--- src/rtl/stream_demux2.sv ---
// -----------------------------------------------------------------------------
// stream_demux2
//
// Purpose:
//   1-to-2 stream demultiplexer. Each input beat carries a select bit that
//   steers it to lane A (IN_S=0) or lane B (IN_S=1). Each lane owns a 2-entry
//   registered FIFO (head/tail) with its own valid/ready handshake. A stalled
//   lane therefore never blocks, corrupts or reorders traffic on the other.
//
// Ports:
//   CLK       in   rising-edge clock
//   RST       in   synchronous active-high reset
//   IN_DATA   in   input beat payload (WIDTH bits)
//   IN_S      in   lane select, qualified by IN_VALID (0 = A, 1 = B)
//   IN_VALID  in   input beat present
//   IN_READY  out  beat accepted this cycle (selected lane not full)
//   A_DATA    out  lane A head payload
//   A_VALID   out  lane A holds at least one beat
//   A_READY   in   lane A consumer accepts
//   B_DATA    out  lane B head payload
//   B_VALID   out  lane B holds at least one beat
//   B_READY   in   lane B consumer accepts
//   A_CNT     out  lane A pop counter, 16 bits (only with STREAM_DEMUX2_CNT_EN)
//   B_CNT     out  lane B pop counter, 16 bits (only with STREAM_DEMUX2_CNT_EN)
//
// Optional feature macro: STREAM_DEMUX2_CNT_EN
//   When defined, adds the per-lane wrapping pop counters A_CNT and B_CNT.
// -----------------------------------------------------------------------------
module stream_demux2 #(
  parameter int WIDTH = 8
) (
  input  logic             CLK,
  input  logic             RST,
  input  logic [WIDTH-1:0] IN_DATA,
  input  logic             IN_S,
  input  logic             IN_VALID,
  output logic             IN_READY,
  output logic [WIDTH-1:0] A_DATA,
  output logic             A_VALID,
  input  logic             A_READY,
  output logic [WIDTH-1:0] B_DATA,
  output logic             B_VALID,
  input  logic             B_READY
`ifdef STREAM_DEMUX2_CNT_EN
  ,
  output logic [15:0]      A_CNT,
  output logic [15:0]      B_CNT
`endif
);

  // Occupancy of one lane; doubles as the lane's FIFO state.
  typedef enum logic [1:0] {
    EMPTY = 2'd0,
    ONE   = 2'd1,
    FULL  = 2'd2
  } laneState_t;

  // Index 0 is lane A, index 1 is lane B.
  laneState_t       state_q [2];
  laneState_t       state_d [2];
  logic [WIDTH-1:0] head_q  [2];
  logic [WIDTH-1:0] head_d  [2];
  logic [WIDTH-1:0] tail_q  [2];
  logic [WIDTH-1:0] tail_d  [2];

  logic [1:0] notFull;
  logic [1:0] laneSel;
  logic [1:0] laneReady;
  logic [1:0] push;
  logic [1:0] pop;

  // Handshake decode. IN_READY only looks at the lane IN_S points to, so a
  // full lane stalls the producer only for beats aimed at that lane.
  always_comb begin
    notFull   = {state_q[1] != FULL, state_q[0] != FULL};
    laneSel   = {IN_S, ~IN_S};
    laneReady = {B_READY, A_READY};
    IN_READY  = IN_S ? notFull[1] : notFull[0];
    push      = laneSel & notFull & {2{IN_VALID}};
    pop       = {state_q[1] != EMPTY, state_q[0] != EMPTY} & laneReady;
  end

  // Per-lane FIFO next state. A push into an occupied lane lands in the tail,
  // except when the head leaves on the same edge: then the new beat becomes
  // the head directly and the occupancy does not change. Push at FULL cannot
  // happen because IN_READY is low for that lane.
  always_comb begin
    for (int l = 0; l < 2; l++) begin
      state_d[l] = state_q[l];
      head_d[l]  = head_q[l];
      tail_d[l]  = tail_q[l];
      case ({push[l], pop[l]})
        2'b10: begin
          if (state_q[l] == EMPTY) begin
            head_d[l]  = IN_DATA;
            state_d[l] = ONE;
          end else begin
            tail_d[l]  = IN_DATA;
            state_d[l] = FULL;
          end
        end
        2'b01: begin
          if (state_q[l] == FULL) begin
            head_d[l]  = tail_q[l];
            state_d[l] = ONE;
          end else begin
            state_d[l] = EMPTY;
          end
        end
        2'b11: begin
          head_d[l] = IN_DATA;
        end
        default: ;
      endcase
    end
  end

  // Lane storage. Reset discards every buffered beat and zeroes the entries
  // so both data outputs read 0 after reset.
  always_ff @(posedge CLK) begin
    if (RST) begin
      for (int l = 0; l < 2; l++) begin
        state_q[l] <= EMPTY;
        head_q[l]  <= '0;
        tail_q[l]  <= '0;
      end
    end else begin
      for (int l = 0; l < 2; l++) begin
        state_q[l] <= state_d[l];
        head_q[l]  <= head_d[l];
        tail_q[l]  <= tail_d[l];
      end
    end
  end

  assign A_DATA  = head_q[0];
  assign B_DATA  = head_q[1];
  assign A_VALID = (state_q[0] != EMPTY);
  assign B_VALID = (state_q[1] != EMPTY);

`ifdef STREAM_DEMUX2_CNT_EN
  logic [15:0] popCntA_q;
  logic [15:0] popCntB_q;
  logic [15:0] popCntA_d;
  logic [15:0] popCntB_d;

  // Pop counters wrap naturally at 16 bits.
  always_comb begin
    popCntA_d = popCntA_q + {15'd0, pop[0]};
    popCntB_d = popCntB_q + {15'd0, pop[1]};
  end

  // Counters register on the same edge as the pop they count.
  always_ff @(posedge CLK) begin
    if (RST) begin
      popCntA_q <= '0;
      popCntB_q <= '0;
    end else begin
      popCntA_q <= popCntA_d;
      popCntB_q <= popCntB_d;
    end
  end

  assign A_CNT = popCntA_q;
  assign B_CNT = popCntB_q;
`endif

endmodule

--- config.mk ---
export PLATFORM = ihp-sg13g2
export DESIGN_NAME = stream_demux2
export DESIGN_NICKNAME = d
export VERILOG_FILES = /design/src/rtl/stream_demux2.sv
export SDC_FILE = /design/constraint.sdc
export NUM_CORES = 1
export LEC_CHECK = 0
export BUFFER_PORTS_ARGS = -buffer_cell sg13g2_buf_2
export CELL_PAD_IN_SITES_DETAIL_PLACEMENT = 2
export CELL_PAD_IN_SITES_GLOBAL_PLACEMENT = 2
export CORE_ASPECT_RATIO = 0.8
export CORE_MARGIN = 20
export CORE_UTILIZATION = 28
export CTS_CLUSTER_DIAMETER = 60
export DETAILED_ROUTE_END_ITERATION = 8
export GPL_TIMING_DRIVEN = 0
export PLACE_DENSITY = 0.61
export SETUP_SLACK_MARGIN = 0.4
export SLEW_MARGIN = 20
export SYNTH_ARGS = -nofsm -noshare
export SYNTH_HDL_FRONTEND = slang
export SYNTH_SLANG_ARGS = --single-unit
export TNS_END_PERCENT = 100
--- constraint.sdc ---
create_clock -name CLK -period 1.09 [get_ports CLK]
set_input_delay 0.218 -clock CLK [delete_from_list [all_inputs] [get_ports CLK]]
set_output_delay 0.218 -clock CLK [all_outputs]
set_load 0.05 [all_outputs]
==> flow_summary.html <==
<table>
<tr><th>Metric</th><th>Value</th></tr>
<tr><th colspan="2">Setup path</th></tr>
<tr><td>Critical path endpoint category</td><td>flip-flop</td></tr>
<tr><td>Cell-by-cell trace of the critical path</td><td>o21ai_1 &gt; buf_1 &gt; buf_1 &gt; buf_1 &gt; buf_2 &gt; nor3_2 &gt; a221oi_1 &gt; nor3_2</td></tr>
<tr><td>Highest cell delay on the worst timing path</td><td>210 ps</td></tr>
<tr><td>Type of the worst setup path</td><td>reg -&gt; reg</td></tr>
<tr><td>R2R cell count</td><td>8</td></tr>
<tr><td>Critical path data required time</td><td>1200 ps</td></tr>
<tr><td>Most frequent cell on the critical path</td><td>sg13g2_buf_1</td></tr>
<tr><td>Internal reg-to-reg setup slack</td><td>20 ps</td></tr>
<tr><td>Reg-to-Reg End</td><td>head_q[0][8]</td></tr>
<tr><td>Crit start category</td><td>flip-flop</td></tr>
<tr><td>Max FO, Critical Path</td><td>5</td></tr>
<tr><td>Worst R2R Start</td><td>state_q[0][2]</td></tr>
<tr><td>Arrival time worst endpoint</td><td>1180 ps</td></tr>
<tr><td>Slowest cell on the critical path</td><td>sg13g2_dfrbpq_2</td></tr>
<tr><th colspan="2">Power</th></tr>
<tr><td>Static leakage power</td><td>422 nW</td></tr>
<tr><td>Gate power share</td><td>15.1%</td></tr>
<tr><td>Fraction of power consumed by the clock network</td><td>23.4%</td></tr>
<tr><td>Internal power contribution</td><td>0.00242 W</td></tr>
<tr><td>NetSw</td><td>0.000645 W</td></tr>
<tr><td>Switch share</td><td>21.0%</td></tr>
<tr><td>Maximum resistive drop on vdd</td><td>4370 uV</td></tr>
<tr><td>Pwr per Cell Area</td><td>570 nW/um^2</td></tr>
<tr><td>Flop pwr share</td><td>61.5%</td></tr>
<tr><th colspan="2">Drt</th></tr>
<tr><td>Metal3 WL</td><td>4800 um</td></tr>
<tr><td>Drc violations</td><td>0</td></tr>
<tr><td>Sum of Metal4 wire segment lengths after detailed routing</td><td>93 um</td></tr>
<tr><td>Total via count after detailed routing</td><td>1,938</td></tr>
<tr><td>Post-route ant nets</td><td>0</td></tr>
<tr><td>Number of design-rule violations left by the first detailed-router iteration</td><td>103</td></tr>
<tr><td>Wire length on Metal2</td><td>5250 um</td></tr>
<tr><td>Routed wire per std cell</td><td>29.9 um</td></tr>
<tr><td>Routed wire length</td><td>10,200 um</td></tr>
<tr><td>Post-DR vias/cell</td><td>5.70</td></tr>
<tr><td>Pre-antenna DRT Iters</td><td>4</td></tr>
<tr><th colspan="2">Cells and area</th></tr>
<tr><td>Multi-input gate area in the final layout</td><td>1640 um^2</td></tr>
<tr><td>Register area</td><td>1800 um^2</td></tr>
<tr><td>Syn-to-layout area delta</td><td>59.9%</td></tr>
<tr><td>Final instance area</td><td>5370 um^2</td></tr>
<tr><td>Nets</td><td>349</td></tr>
<tr><td>Number of antenna cells inserted</td><td>0</td></tr>
<tr><td>Layout filler cell count</td><td>728</td></tr>
<tr><td>Fraction of layout instances using a drive strength above 1</td><td>45.3%</td></tr>
<tr><th colspan="2">Yosys</th></tr>
<tr><td>Flip-flop and latch count after synthesis</td><td>36</td></tr>
<tr><td>Count of cell types in the netlist</td><td>26</td></tr>
<tr><td>Syn. warnings</td><td>1</td></tr>
<tr><td>Seq/Total Area, Yosys</td><td>52.5%</td></tr>
<tr><td>Cell area after synthesis</td><td>3360 um^2</td></tr>
<tr><td>Synthesized area divided by synthesized cell count</td><td>16.4 um^2</td></tr>
<tr><td>Number of standard cells after synthesis</td><td>205</td></tr>
<tr><th colspan="2">Hold path</th></tr>
<tr><td>Hold Crit Depth</td><td>2</td></tr>
<tr><td>Worst hold path endpoint</td><td>head_q[0][0]</td></tr>
<tr><td>Launch point of the worst hold path</td><td>RST</td></tr>
<tr><td>Min-Delay Path Class</td><td>in -&gt; reg</td></tr>
<tr><th colspan="2">Clocking</th></tr>
<tr><td>Clock latency on the worst-skew pair</td><td>240 ps</td></tr>
<tr><td>Cts bufs inserted</td><td>9</td></tr>
<tr><td>CTS clock-pin slew for the worst setup and hold paths</td><td>50 ps</td></tr>
<tr><td>CTS tree</td><td>done</td></tr>
<tr><td>Clock Path Buffers</td><td>2</td></tr>
<tr><td>CTS H-tree lvls</td><td>3</td></tr>
<tr><td>Number of clock sinks</td><td>36</td></tr>
<tr><td>Root buffer cell</td><td>sg13g2_buf_4</td></tr>
<tr><th colspan="2">Floorplan</th></tr>
<tr><td>Number of ports placed on the die boundary</td><td>33</td></tr>
<tr><td>Number of tap cells inserted</td><td>0</td></tr>
<tr><td>Core area</td><td>11,500 um^2</td></tr>
<tr><td>Starting density of the core</td><td>29.2%</td></tr>
<tr><td>Height of the chip</td><td>138 um</td></tr>
<tr><td># rows</td><td>25</td></tr>
<tr><td>Die width</td><td>162 um</td></tr>
<tr><td>Total Die Area</td><td>22,400 um^2</td></tr>
<tr><th colspan="2">Timing</th></tr>
<tr><td>Crit path time final</td><td>1070 ps</td></tr>
<tr><td>Count of final max-slew check failures</td><td>0</td></tr>
<tr><td>Slew at the pin with the worst max-slew slack</td><td>217 ps</td></tr>
<tr><td>Number of max-fanout violations in the final report</td><td>0</td></tr>
<tr><td>Final cycle utilization of the critical path</td><td>97.8%</td></tr>
<tr><td>Final Worst Setup Slack</td><td>23.6 ps</td></tr>
<tr><td>Hold_ws</td><td>147 ps</td></tr>
<tr><td>Setup TNS</td><td>0 ps</td></tr>
<tr><td>Final clock skew</td><td>6.77 ps</td></tr>
<tr><td>Setup violators final</td><td>0</td></tr>
<tr><td>RSZ-0062 raised after global routing</td><td>true</td></tr>
<tr><td>Headroom to the max-slew limit</td><td>91.3%</td></tr>
<tr><td>Final hold viol count</td><td>0</td></tr>
<tr><td>Upper clock frequency limit</td><td>0.938 GHz</td></tr>
<tr><th colspan="2">Placed design</th></tr>
<tr><td>Buffers added on ports</td><td>31</td></tr>
<tr><td>Pre-CTS setup slack</td><td>-139 ps</td></tr>
<tr><td>Detailed-placement wirelength estimate</td><td>6820 um</td></tr>
<tr><td>Routability Congestion</td><td>0.479</td></tr>
<tr><td>Area after DPL</td><td>4130 um^2</td></tr>
<tr><th colspan="2">GRT</th></tr>
<tr><td>Number of antenna violations at the first check in global routing</td><td>0</td></tr>
<tr><td>Pin count of the biggest net entering global routing</td><td>9</td></tr>
<tr><td>First-pass GRT wire length</td><td>14,600 um</td></tr>
<tr><td>Via count of the first global-routing pass</td><td>2,131</td></tr>
<tr><td>Congestion Overflow GR</td><td>0</td></tr>
<tr><td>Global-route total usage across every layer</td><td>6.02%</td></tr>
<tr><th colspan="2">Status</th></tr>
<tr><td>Result of the run</td><td>finished, final reports clean</td></tr>
<tr><th colspan="2">Flow run</th></tr>
<tr><td>Count of max-cap constraint violations</td><td>0</td></tr>
</table>
sequential cells by signal, indices dropped and copies added (netlist names):
| signal | count |
|---|---|
| head_q | 16 |
| state_q | 4 |
| tail_q | 16 |
worst max-delay path, delay by kind of cell, from the launching register on:
family,cells,cell delay (ps)
DFF,1,210
and+or+nand+nor,2,100
buffers and inverters,4,330
AOI/OAI and AO/OA,2,300
synth_stat cells:
library cell / number / area [um^2]
sg13g2_nand2_1: 42 / 305
sg13g2_inv_1: 11 / 59.9
sg13g2_nor3_1: 18 / 163
sg13g2_and2_2: 1 / 10.9
sg13g2_nor2b_2: 1 / 12.7
sg13g2_a21oi_1: 20 / 181
sg13g2_nand2_2: 2 / 21.8
sg13g2_buf_2: 6 / 54.4
sg13g2_and4_1: 8 / 116
sg13g2_a221oi_1: 17 / 247
sg13g2_tiehi: 1 / 7.26
sg13g2_nor2b_1: 5 / 45.4
sg13g2_a21oi_2: 1 / 14.5
sg13g2_buf_1: 5 / 36.3
sg13g2_nand3_1: 1 / 9.07
sg13g2_buf_4: 4 / 58.1
sg13g2_and3_1: 2 / 25.4
sg13g2_nand3b_1: 1 / 12.7
sg13g2_and2_1: 4 / 36.3
sg13g2_a22oi_1: 7 / 75.9
sg13g2_dfrbpq_1: 36 / 1760
sg13g2_nand2b_1: 2 / 18.1
sg13g2_or2_1: 2 / 18.1
sg13g2_nor2_1: 5 / 36.3
sg13g2_a21o_1: 1 / 12.7
sg13g2_o21ai_1: 2 / 18.1
what timing repair did:
item | CTS | global route
setup endpoints to repair | 55 | 55
setup buffers | 29 | 11
hold buffers | 0 | 0
resized for setup | 113 | 18
pin swaps | 36 | 22
layer usage:
| layer | track usage (%) | part of all wire (%) | up-vias |
|---|---|---|---|
| Metal2 | 13.9 | 52 | 929 |
| Metal4 | 0 | 0.92 | 2 |
| Metal3 | 10.5 | 47 | 22 |
| Metal1 | - | - | 985 |
| Metal5 | 0 | 0.14 | - |
kinds of logic (layout without fill, tap and decap cells):
kind of cell,count (synthesis),count (layout),share of synthesized area (%)
AND/OR/NAND/NOR,94,94,24.7
buffers and inverters,26,126,6.21
other,1,36,0.216
AO/OA/AOI/OAI,48,48,16.4
flip-flops,36,36,52.5
cells in the final DEF (no fill, tap or decap):
cell | synthesis | routed
sg13g2_dfrbpq_1 | 36 | 16
sg13g2_nor2_1 | 5 | 2
sg13g2_nor2b_2 | 1 | 6
sg13g2_buf_2 | 6 | 22
sg13g2_nand2b_1 | 2 | 2
sg13g2_and2_2 | 1 | 2
sg13g2_buf_4 | 4 | 12
sg13g2_a221oi_1 | 17 | 17
sg13g2_nor3_2 | 0 | 2
sg13g2_buf_16 | 0 | 4
sg13g2_nor2_2 | 0 | 3
sg13g2_inv_2 | 0 | 1
sg13g2_nand3b_1 | 1 | 1
sg13g2_buf_1 | 5 | 42
sg13g2_nand3_1 | 1 | 1
sg13g2_nand2_2 | 2 | 30
sg13g2_nor3_1 | 18 | 16
sg13g2_inv_1 | 11 | 14
sg13g2_buf_8 | 0 | 31
sg13g2_and2_1 | 4 | 3
sg13g2_a22oi_1 | 7 | 7
sg13g2_or2_1 | 2 | 2
sg13g2_a21o_1 | 1 | 1
sg13g2_dfrbpq_2 | 0 | 20
sg13g2_and4_1 | 8 | 8
sg13g2_tiehi | 1 | 36
sg13g2_o21ai_1 | 2 | 2
sg13g2_nand2_1 | 42 | 14
sg13g2_a21oi_2 | 1 | 21
sg13g2_and3_1 | 2 | 2
layout make-up:
type,count,area share [%]
clock buffer,12,2.84
inverter,11,1.15
sequential,36,33.5
buffer,15,4.19
multi-input combinational,142,30.5
timing repair buffer,84,22.6
clock inverter,4,0.405
tie,36,4.86
how the worst max path moves through the flow:
stage                   from            end  slack [ps]  cells past startpoint
3_5_place_dp            IN_S   head_q[0][8]        -140                      7
5_1_grt        state_q[0][2]   head_q[0][8]         -40                      8
6_report       state_q[0][2]   head_q[0][8]          20                      8
3_3_place_gp            IN_S  head_q[0][12]         -60                      5
2_1_floorplan       IN_VALID  head_q[0][10]         220                      6
4_1_cts        state_q[0][1]       IN_READY          50                      4
power groups by stage:
stage | Sequential, W | Combinational, W | Clock [W]
finish | 0.00188 | 0.000461 | 0.000717
global route | 0.00189 | 0.000491 | 0.000786
CTS | 0.00188 | 0.000442 | 0.000726
detailed placement | 0.00189 | 0.000319 | 0
global placement | 0.00189 | 0.000309 | 0
floorplan | 0.00195 | 0.000132 | 0
metrics by stage:
step	power (W)	std cells	util [%]
floorplan	0.00208	240	-
global placement	0.00219	271	35.1
detailed placement	0.00220	284	35.9
CTS	0.00305	329	45.3
global route	0.00316	340	46.6
finish	0.00306	340	46.6
(Power assumes the default switching activity.)
